===== src/rtl/accumulate_sequencer.sv =====
// Control FSM for the switch-accumulate datapath: conditions the button requests and
// sequences B-operand load, adder settle and accumulator write-back.
`timescale 1ns/1ps
module accumulate_sequencer #(
   parameter int unsigned SETTLE_CYCLES = 2
) (
   input  logic       Clk,
   input  logic       Reset,
   input  logic       Run_Accumulate,
   input  logic       Clear,
   input  logic       Cout,
   output logic       Ld_B,
   output logic       Ld_Acc,
   output logic       Clr_Acc,
   output logic       Busy,
   output logic       Done,
   output logic       Overflow,
   output logic [7:0] Count
);

   localparam logic [3:0] SettleInit = 4'(SETTLE_CYCLES);

   typedef enum logic [2:0] {
      StIdle,
      StLoad,
      StSettle,
      StWrite,
      StDone,
      StClear
   } state_e;

   state_e     state_q, state_d;
   logic [3:0] settle_q;
   logic       run_s1_q, run_s2_q, run_s3_q;
   logic       clr_s1_q, clr_s2_q, clr_s3_q;
   logic       run_rise, clear_rise;

   // s3 is the delayed copy of the synchronized level used for edge detection
   assign run_rise   = run_s2_q & ~run_s3_q;
   assign clear_rise = clr_s2_q & ~clr_s3_q;

   always_comb begin
      state_d = state_q;
      unique case (state_q)
         StIdle: begin
            if (clear_rise)    state_d = StClear;
            else if (run_rise) state_d = StLoad;
         end
         StLoad:  state_d = clear_rise ? StClear : StSettle;
         StSettle: begin
            if (clear_rise)            state_d = StClear;
            else if (settle_q <= 4'd1) state_d = StWrite;
         end
         StWrite: state_d = clear_rise ? StClear : StDone;
         StDone:  state_d = clear_rise ? StClear : StIdle;
         StClear: state_d = StIdle;
         default: state_d = StIdle;
      endcase
   end

   always_ff @(posedge Clk or negedge Reset) begin
      if (!Reset) begin
         state_q  <= StIdle;
         settle_q <= 4'd0;
         run_s1_q <= 1'b0;
         run_s2_q <= 1'b0;
         run_s3_q <= 1'b0;
         clr_s1_q <= 1'b0;
         clr_s2_q <= 1'b0;
         clr_s3_q <= 1'b0;
         Ld_B     <= 1'b0;
         Ld_Acc   <= 1'b0;
         Clr_Acc  <= 1'b0;
         Busy     <= 1'b0;
         Done     <= 1'b0;
         Overflow <= 1'b0;
         Count    <= 8'd0;
      end else begin
         run_s1_q <= Run_Accumulate;
         run_s2_q <= run_s1_q;
         run_s3_q <= run_s2_q;
         clr_s1_q <= Clear;
         clr_s2_q <= clr_s1_q;
         clr_s3_q <= clr_s2_q;

         state_q <= state_d;

         if (state_q == StLoad) begin
            settle_q <= SettleInit;
         end else if (state_q == StSettle) begin
            settle_q <= settle_q - 4'd1;
         end

         // A write-back aborted by Clear still commits; CLEAR zeroes it right after
         if (state_q == StWrite) begin
            Overflow <= Overflow | Cout;
            Count    <= Count + 8'd1;
         end else if (state_q == StClear) begin
            Overflow <= 1'b0;
            Count    <= 8'd0;
         end

         // Outputs registered from the next state so they track the state register exactly
         Ld_B    <= (state_d == StLoad);
         Ld_Acc  <= (state_d == StWrite);
         Clr_Acc <= (state_d == StClear);
         Done    <= (state_d == StDone);
         Busy    <= (state_d != StIdle);
      end
   end

endmodule

===== config.mk =====
export PLATFORM = asap7
export DESIGN_NAME = accumulate_sequencer
export DESIGN_NICKNAME = d
export VERILOG_FILES = /design/src/rtl/accumulate_sequencer.sv
export SDC_FILE = /design/constraint.sdc
export NUM_CORES = 1
export LEC_CHECK = 0
export BUFFER_PORTS_ARGS = -buffer_cell BUFx4_ASAP7_75t_R
export CORE_MARGIN = 2
export CORE_UTILIZATION = 61
export CORNER = BC
export DETAILED_ROUTE_END_ITERATION = 6
export GPL_TIMING_DRIVEN = 0
export PLACE_DENSITY = 0.9
export SLEW_MARGIN = 20
export SYNTH_ARGS = -nofsm -noshare
export SYNTH_HDL_FRONTEND = slang
export SYNTH_SLANG_ARGS = --single-unit
export TNS_END_PERCENT = 20

===== constraint.sdc =====
# times in ps, capacitances in fF
create_clock -name Clk -period 430 [get_ports Clk]
set_input_delay 86 -clock Clk [delete_from_list [all_inputs] [get_ports Clk]]
set_output_delay 86 -clock Clk [all_outputs]
set_load 3 [all_outputs]

Yosys cells after proc, flatten, opt, wreduce, memory -nomap -nowiden
Index checks and enable logic that the tools add are counted.

word-level totals
  flip-flop bits (word level) = 27
  input port bits = 5
  word-level logic and storage cells = 50

operators by class
  equality and inequality tests = 9
  reductions and logical operators = 4
  mux-type cells = 14
  add/sub/neg operators = 2
  $lt $le $gt $ge = 1
  bitwise logic cells = 5

operators with widths
  operator                                                               count
  3-bit 2-to-1 mux                                                       6
  8-bit 2-to-1 mux                                                       2
  3-bit case mux with 5 select lines                                     1
  3-bit equality test, second input constant                             4
  3-bit by 2-bit equality test with 1-bit output, second input constant  3
  8-bit by 1-bit adder with 8-bit output, second input constant          1
  4-bit 2-to-1 mux                                                       2
  3-bit by 1-bit equality test with 1-bit output, second input constant  2
  4-bit by 1-bit <= comparator with 1-bit output, second input constant  1
  2-bit nonzero test                                                     2
  4-bit by 1-bit subtractor with 4-bit output, second input constant     1
  3-bit logical NOT                                                      1
  1-bit 2-to-1 mux                                                       3
  3-bit nonzero test                                                     1
  1-bit AND                                                              2
  1-bit NOT                                                              2
  1-bit bitwise OR                                                       1

Longest topological paths before layout
Gate-level depths: netlist (run 1).

  depth in word-level cells = 6
  gate-level depth with buffers = 5
  gate-level depth less buffers = 4

Worst setup path before layout (run 1)
OpenSTA, ideal clock, no wires.

  path type = register to output
  start point = register Count[0]
  end point = output port Count[0]
  data arrival time = 73.0 ps
  stages on the path, launching flop included = 2
  data required time = 344.0 ps
  setup slack = 271.0 ps
  buffers on the path = 0
  cells stage by stage = DFFASRHQNx1 INVx1

RTL lines
  item                    line  source
  from (decl)             18    output logic [7:0] Count
  from (signal assigned)  97    Count <= Count + 8'd1;

No word-level cell between the ends.

Worst setup path after layout (run 1)
  start point = register Count[0]
  end point = output port Count[0]

No word-level cell between the ends.

==> summary.txt, run 1 <==
STA
  – Fin crit share: 0.5279
  – Fin. Hold Viols: 0
  – RSZ-0062 raised after global routing: no
  – Final Hold Slack: 30.96 ps
  – Clock Skew: 3.125 ps
  – Endpoints failing setup: 0
  – Max Slew Vio Count: 0
  – Slew margin rel.: 0.8478
  – Worst Tran Pin Value: 48.71 ps
  – F_max: 4.405 GHz
  – Setup_tns: 0 ps
  – Final min period: 227.0 ps

Finish
  – Register area: 10.24 um2
  – Antenna diodes: 0
  – Final design instance area without fill: 23.21 um2
  – Fill cell count: 123
  – Largest reg by FF count: Count
  – Share of cells above drive strength 1: 0.2278
  – Area grow syn2layout: 23.22%
  – Top Registers: Count x8, settle_q x4, state_q x3
  – Final net count: 186
  – Max reg flops: 8
  – Multi-input gate area: 7.130 um2
  – Layout Utilization: 0.8296

Clock network
  – Clock Latency Late Sink: 37 ps
  – Clk sink count: 27
  – Root Buffer Master: BUFx2
  – Post-CTS sizing: 0
  – Number of CTS-inserted buffers: 3
  – Worst-path clk slew: 31 ps
  – Hold buffer count at cts: 0
  – CTS tree: done
  – H-tree levels: 1
  – Max clock buf depth: 2
  – Setup Fix Bufs, Post-CTS: 0

Yosys
  – Yosys top cell by area: DFFASRHQNx1
  – Cell count after synthesis: 132
  – Compound-Gate Fraction of Synth Area: 0.1858
  – Synth Register Bits: 27
  – Post-synthesis simple-gate area fraction: 0.1842
  – Synth Cell Area: 18.84 um2
  – Yosys warns: 1
  – Sequential fraction of the synthesis area: 0.5433
  – Synth unique cells: 24
  – Post-synthesis adder-cell area fraction: 0
  – Top area cells in the synthesized netlist: DFFASRHQNx1 54%, AO21x1 9.8%, INVx1 6.0%
  – Mean Syn Cell Area: 0.1427 um2
  – XOR/XNOR Fraction of Synth Area: 0.008514
  – Most frequent cell after synthesis: DFFASRHQNx1
  – Synth Flop Type: DFFASRHQNx1
  – Combinational family with the most area after synthesis: compound AO/OA/AOI/OAI gates
  – Synth cell count leaders: 27 x DFFASRHQNx1, 26 x INVx1, 21 x AO21x1
  – Asr flop ratio synth: 1.000
  – Synth top area share: 0.5433

Placed design
  – Dpl hpwl: around 260 um
  – Port buffer count: 18
  – RePlAce Congestion: 0.5719
  – DP Area: between 20 and 25 um2

Detailed routing
  – Vias/cell: 6.174
  – DRT Pass-1 Iters: 3
  – Drt total wl: 329 um
  – Initial detailed-routing violation count: 40
  – Final ANT Viol Nets: 0
  – DRC violations left: 0
  – Drt wl/cell: 1.509 um
  – Vias: 1,346

Setup path
  – Setup slack, reg-to-reg: between 200 and 300 ps
  – Critical path buffers and inverters: 2
  – Critical Path RT: 344 ps
  – CP Class: flop to output port
  – Worst path cell trace: INVx1, BUFx4
  – Startpoint Class: flop
  – Max Fanout on Critical Path: 6
  – Critical-path top delay cell: DFFASRHQNx1
  – Worst reg2reg path depth: 4
  – Worst Setup End Kind: output port
  – Reg-to-Reg End: Count[7]
  – Crit-path leading delay family: flip-flops
  – Reg-to-reg critical path startpoint: Count[1]
  – Worst Path Arrival: 141 ps
  – Crit path largest cell delay: 58 ps

Hold path
  – Worst Hold Depth: 1
  – Hold crit path type: flop to flop
  – Hold Path Sink: run_s2_q
  – HP Start: run_s1_q

GRT
  – Total gr overflow: 0
  – First-pass GRT wire length: 550 um
  – GRT Total Usage: 0.04524
  – Vias in the first global route: 1,217
  – Largest net degree at the start of global routing: 28

Floorplanning
  – I/O pin count: 19
  – Starting Density: 0.6733
  – Die Span X: 9.557 um
  – Core area: 27.98 um2
  – Die height: 9.557 um
  – Row count: 19
  – Die ar.: between 90 and 100 um2

Flow run
  – Max capacitance violation total: 0

Power
  – PwrDens: 13,460 nW/um2
  – Power Total: 0.0003124 W
  – Worst ir drop on vdd: 0.007776 V
  – Leakage power: 10.66 nW

Outcome
  – Status: completed
==> metal layers <==
layer,GRT usage,wire (um),vias to the layer above
M1,-,-,509
M2,0.09578,116,714
M3,0.09482,170,108
M4,0.02174,38,15
M5,0.006878,3,0
M6,0,0,0
M7,0,0,-
==> report_power, final <==
part           internal [W]  switching, W
logic             0.0000724     0.0000796
registers         0.0000999     0.0000211
clock network     0.0000125     0.0000267
total              0.000185      0.000127
==> cell type report <==
| cell class | instances | share of cell area |
|---|---|---|
| inverter | 26 | 0.04899 |
| sequential | 27 | 0.4410 |
| tap | 38 | 0.04774 |
| timing repair buffer | 18 | 0.07915 |
| clock buffer | 4 | 0.01256 |
| tie | 27 | 0.05088 |
| multi-input combinational | 74 | 0.3072 |
| buffer | 4 | 0.01256 |
==> cell families after synthesis <==
group / after synthesis
buf+inv: 30
other cells: 1
simple gates: 38
xor+xnor: 1
flops: 27
compound gates: 35
==> worst max-delay path by stage <==
stage                     startpoint  cells past startpoint  slack [ps]  endpoint
after floorplan             Count[0]                      1         271  Count[0]
after global placement      Count[0]                      2         252  Count[0]
after detailed placement    Count[0]                      2         250  Count[0]
after CTS                   Count[0]                      2         204  Count[0]
after global routing        Count[0]                      2         198  Count[0]
final                       Count[0]                      2         203  Count[0]
==> through the flow <==
stage                     setup WS [ps]  cells
after floorplan                   271.0    158
after global placement            251.6    214
after detailed placement          249.9    214
after CTS                         204.3    218
after global routing              197.6    218
final                             203.0    218
==> layout by cell type (no fill, tap or decap), types with 4 or more instances in the layout <==
cell type | Yosys | final
AND3x1 | 12 | 12
DFFASRHQNx1 | 27 | 27
BUFx4 | 0 | 18
NOR2x1 | 4 | 4
BUFx2 | 4 | 8
NAND2x1 | 4 | 4
AND2x2 | 7 | 7
AO21x1 | 21 | 21
INVx1 | 26 | 26
TIEHIx1 | 1 | 27
No activity file was read; power rests on OpenSTA's default activity.
==> run 2: changes to the inputs <==
Settings changed: CORE_UTILIZATION 61 to 51, PLACE_DENSITY 0.9 to 0.81.
Clock period 430 ps to 190 ps, I/O delays scaled along.
==> run 2 against run 1 <==
Sequential share of layout area shrank 0.49 points; critical path depth stayed put; combinational power is 130% higher; clock power increased by 130%; hold slack got worse by 27 ps; global-route usage shrank 0.28 points; die area rose by 11%; sequential power is 130% higher; core utilization fell by 14 points; clock skew up 0.26 ps; critical endpoint unchanged; largest power group unchanged; highest routed layer unchanged.
==> summary.txt, run 2 (synthesis gave the netlist of run 1 again) <==
Floorplanning
  – Die ar.: 101.5 um2
  – Die height: between 10 and 15 um
  – Core area: 33.99 um2
  – Starting Density: 0.5543
  – Row count: 21
  – Die Span X: 10.08 um
  – I/O pin count: 19

Placed design
  – RePlAce Congestion: 0.5509
  – Port buffer count: 18
  – DP Area: ~23 um2
  – Dpl hpwl: 272.9 um

Clock network
  – Setup Fix Bufs, Post-CTS: 0
  – Worst-path clk slew: 30 ps
  – Clock Latency Late Sink: roughly 37 ps
  – Root Buffer Master: BUFx2
  – H-tree levels: 1
  – Number of CTS-inserted buffers: 3
  – Post-CTS sizing: 0
  – Max clock buf depth: 2
  – Clk sink count: 27
  – CTS tree: done

Power
  – Leakage power: between 10 and 15 nW
  – Power Total: 0.0007092 W
  – PwrDens: 30,210 nW/um2
  – Worst ir drop on vdd: 0.007474 V

GRT
  – GRT Total Usage: 0.04241
  – Largest net degree at the start of global routing: 28
  – Vias in the first global route: 1,220
  – First-pass GRT wire length: roughly 560 um
  – Total gr overflow: 0

Setup path
  – Worst Setup End Kind: output port
  – Startpoint Class: flop
  – Critical path depth: 2
  – Worst Path Arrival: between 100 and 150 ps
  – Crit-path leading delay family: flip-flops
  – Max Fanout on Critical Path: 6
  – Critical Path RT: 152 ps
  – Critical path buffers and inverters: 2
  – Worst path cell trace: INVx1, BUFx4
  – Critical-path top delay cell: DFFASRHQNx1
  – Worst reg2reg path depth: 4
  – Crit path largest cell delay: ~58 ps
  – CP Class: flop to output port

Finish
  – Share of cells above drive strength 1: 0.2363
  – Antenna diodes: 0
  – Max reg flops: 8
  – Final design instance area without fill: 23.47 um2
  – Most frequent cells in the layout: 27 x DFFASRHQNx1, 27 x TIEHIx1, 26 x INVx1
  – Largest reg by FF count: Count
  – Top Registers: Count x8, settle_q x4, state_q x3
  – Area grow syn2layout: 24.62%
  – Final net count: 188

Detailed routing
  – Initial detailed-routing violation count: 30
  – Drt total wl: between 300 and 400 um
  – Final ANT Viol Nets: 0
  – DRC violations left: 0
  – Drt wl/cell: 1.549 um
  – M4 wire len: 35 um
  – DRT Pass-1 Iters: 2
  – M3 wire len: 185 um
  – Vias: approximately 1.4k
  – Wire length on M2: around 120 um
  – Vias/cell: between 6 and 7

STA
  – F_max: 5.602 GHz
  – RSZ-0062 raised after global routing: no
  – Setup_tns: 0 ps
  – Max Slew Vio Count: 0
  – Final min period: approximately 180 ps
  – Endpoints failing setup: 0
  – Slew margin rel.: 0.8330
  – Fin crit share: 0.9394
  – Fin. Hold Viols: 0
  – Worst Tran Pin Value: 53.45 ps
  – Clock Skew: between 3 and 4 ps
  – Final Hold Slack: 3.721 ps

Outcome
  – Status: completed

Flow run
  – Max capacitance violation total: 0

Hold path
  – Hold crit path type: input pin to async pin
-- run 2: cell types whose count changed in the layout (fill, tap and decap cells not counted), sizes merged --
cell  change
BUF       +2
-- run 2: repair_timing --
item,CTS,global route
setup endpoints to repair,0,0
hold buffers,0,2
endpoints found under the hold margin,0,2
-- run 2: per-layer routing --
metal  part of all wire  track usage
M2                 0.34      0.08432
M3                 0.53      0.09203
M4                 0.10      0.01649
M5                0.020      0.01241
M6                    0            0
M7                    0            0
-- run 2: power by group --
part	internal, W	switching, W	leakage, nW
combinational	0.000165	0.000183	7.62
clock	0.0000284	0.0000601	0.174
sequential	0.000226	0.0000472	2.95
total	0.000419	0.000290	10.7
-- run 2: layout make-up --
type                            instances  area, um2
Fill cell                             173      10.51
Sequential cell                        27      10.24
Multi-Input combinational cell         74      7.130
Timing Repair Buffer                   20      1.983
Tap cell                               42      1.225
Tie cell                               27      1.181
Inverter                               26      1.137
Clock buffer                            4     0.2916
Buffer                                  4     0.2916
-- run 2: final timing paths --
| kind | slack, ps | startpoint | to |
|---|---|---|---|
| min in group Clk | 13 | Run_Accumulate | run_s1_q |
| worst min register to register | 31 | clr_s1_q | clr_s2_q |
| worst max-delay path | 12 | Count[0] | Count[0] |
| max in group asynchronous | 169 | Reset | Count[1] |
| worst min-delay path | 4 | Reset | Count[6] |
| worst max register to register | 22 | Count[1] | Count[7] |
-- run 2: metrics by stage --
step | setup WS [ps] | cells | utilization
global placement | 27.00 | 218 | 0.6778
CTS | 11.61 | 222 | 0.6864
floorplan | 31.67 | 158 | -
detailed placement | 24.03 | 218 | 0.6778
finish | 11.51 | 224 | 0.6907
global route | 6.840 | 224 | 0.6907
==> run 3: changes to the inputs <==
Settings changed: CORE_ASPECT_RATIO from default to 0.6, GPL_TIMING_DRIVEN 0 to default.
==> run 3 against run 2 <==
Core utilization rose by 1.2 points; critical path depth did not move; total power rose by 6.9%; sequential cell count did not move; register-to-register slack got worse by 6 ps.
==> summary.txt, run 3 (synthesis gave the netlist of run 1 again) <==
STA
  – Endpoints failing setup: 0
  – RSZ-0062 raised after global routing: no
  – Setup_tns: 0 ps
  – Max Slew Vio Count: 0
  – Worst Tran Pin Value: 56.65 ps
  – Fin crit share: 0.9529
  – Slew margin rel.: 0.8230
  – Clock Skew: ~4.5 ps
  – Final min period: about 180 ps
  – Fin. Hold Viols: 0
  – F_max: about 5.5 GHz

Finish
  – Largest reg by FF count: Count
  – Max reg flops: 8
  – Final net count: 190
  – Top Registers: Count x8, settle_q x4, state_q x3
  – Antenna diodes: 0
  – Area grow syn2layout: 25.39%
  – Fill cell count: approximately 170
  – Final design instance area without fill: 23.62 um2
  – Most frequent cells in the layout: 27 x DFFASRHQNx1, 27 x TIEHIx1, 26 x INVx1
  – Share of cells above drive strength 1: 0.2446

Setup path
  – Worst Path Arrival: around 140 ps
  – Crit path largest cell delay: slightly below 60 ps
  – Critical-path top delay cell: DFFASRHQNx1
  – Max Fanout on Critical Path: 6
  – Crit-path leading delay family: flip-flops
  – Worst Setup End Kind: output port
  – Startpoint Class: flop
  – Critical Path RT: 152 ps
  – Critical path buffers and inverters: 2
  – CP Class: flop to output port
  – Worst path cell trace: INVx1, BUFx4

Power
  – PwrDens: 32,090 nW/um2
  – Worst ir drop on vdd: 0.007091 V
  – Leakage power: 11.28 nW

Outcome
  – Status: completed

Clock network
  – CTS tree: done
  – Post-CTS sizing: 0
  – Number of CTS-inserted buffers: 3
  – Root Buffer Master: BUFx2
  – H-tree levels: 1
  – Setup Fix Bufs, Post-CTS: 0
  – Clock Latency Late Sink: 38 ps
  – Max clock buf depth: 2
  – Worst-path clk slew: between 30 and 40 ps
  – Clk sink count: 27

Floorplanning
  – I/O pin count: 19
  – Die ar.: 103.2 um2
  – Starting Density: 0.5608
  – Core area: 33.59 um2
  – Row count: 16
  – Die Span X: 11.85 um
  – Die height: 8.708 um

GRT
  – Total gr overflow: 0
  – Vias in the first global route: 1,208
  – GRT Total Usage: 0.04168
  – Largest net degree at the start of global routing: 28
  – First-pass GRT wire length: 566 um

Flow run
  – Max capacitance violation total: 0

Detailed routing
  – Drt wl/cell: 1.583 um
  – Drt total wl: 342 um
  – Vias: 1,372
  – Vias/cell: 6.352
  – Initial detailed-routing violation count: 38
  – DRT Pass-1 Iters: 2
  – Final ANT Viol Nets: 0
  – DRC violations left: 0

Placed design
  – Port buffer count: 18
  – DP Area: 22.95 um2
  – Dpl hpwl: 269.9 um
  – RePlAce Congestion: 0.5710

Hold path
  – Hold crit path type: input pin to async pin
==> run 3: cell types whose count changed in the layout (fill, tap and decap cells not counted) <==
cell and delta:
BUFx6f +1, BUFx2 -4, BUFx12 +1, BUFx3 +4
==> run 3: per-stage QoR <==
stage / hold WS (ps) / power, W / util / instances / setup WS (ps)
global route: 8.804 / 0.0007813 / 0.7031 / 216 / 3.679
global placement: 31.10 / 0.0006307 / 0.6832 / 209 / 27.17
floorplan: 21.10 / 0.0005486 / - / 158 / 31.67
finish: 10.34 / 0.0007580 / 0.7031 / 216 / 8.958
detailed placement: 31.79 / 0.0006402 / 0.6832 / 209 / 25.08
CTS: 2.326 / 0.0007579 / 0.7010 / 215 / 9.327
==> run 3: area by class of cell <==
type | count | area, um2 | area share
clock buffers | 4 | 0.4520 | 0.01914
multi-input cells | 74 | 7.130 | 0.3019
flip-flops and latches | 27 | 10.24 | 0.4333
well taps | 32 | 0.9331 | 0.03951
repair buffers | 26 | 2.552 | 0.1080
tie cells | 27 | 1.181 | 0.05000
inverters | 26 | 1.137 | 0.04815
==> run 3: final timing paths <==
| kind | endpoint | slack [ps] | start | cells after the start |
|---|---|---|---|---|
| worst min register to register | clr_s2_q | 32 | clr_s1_q | 1 |
| worst max-delay path | Count[0] | 9 | Count[0] | 2 |
| worst max register to register | Count[7] | 16 | Count[1] | 4 |
| max in group asynchronous | state_q[0] | 157 | Reset | 2 |
| min in group Clk | run_s1_q | 11 | Run_Accumulate | 2 |
| worst min-delay path | Count[3] | 10 | Reset | 2 |
==> run 3: timing repair <==
action | 4_1_cts | 5_1_grt
hold buffers | 2 | 1
hold endpoints to repair | 2 | 2
setup endpoints to repair | 0 | 0
==> run 3: worst register-to-register path: stages, from the launching register on <==
cell,delay (ps)
DFFASRHQNx1,58
OR5x1,40
OR5x1,39
INVx1,8
AO21x2,15
==> run 3: report_power, final <==
group | switching, W | total, W | internal, W
Clock | 0.0000626 | 0.000120 | 0.0000575
Combinational | 0.000188 | 0.000367 | 0.000178
Sequential | 0.0000451 | 0.000271 | 0.000226
Total | 0.000296 | 0.000758 | 0.000462
==> run 3: metal layers <==
metal,global-route usage,routed length [um],vias to the layer above
M2,0.09570,133,749
M7,0,0,-
M1,-,-,517
M6,0,0,0
M4,0.02281,41,12
M5,0.008390,6,0
M3,0.07713,159,94
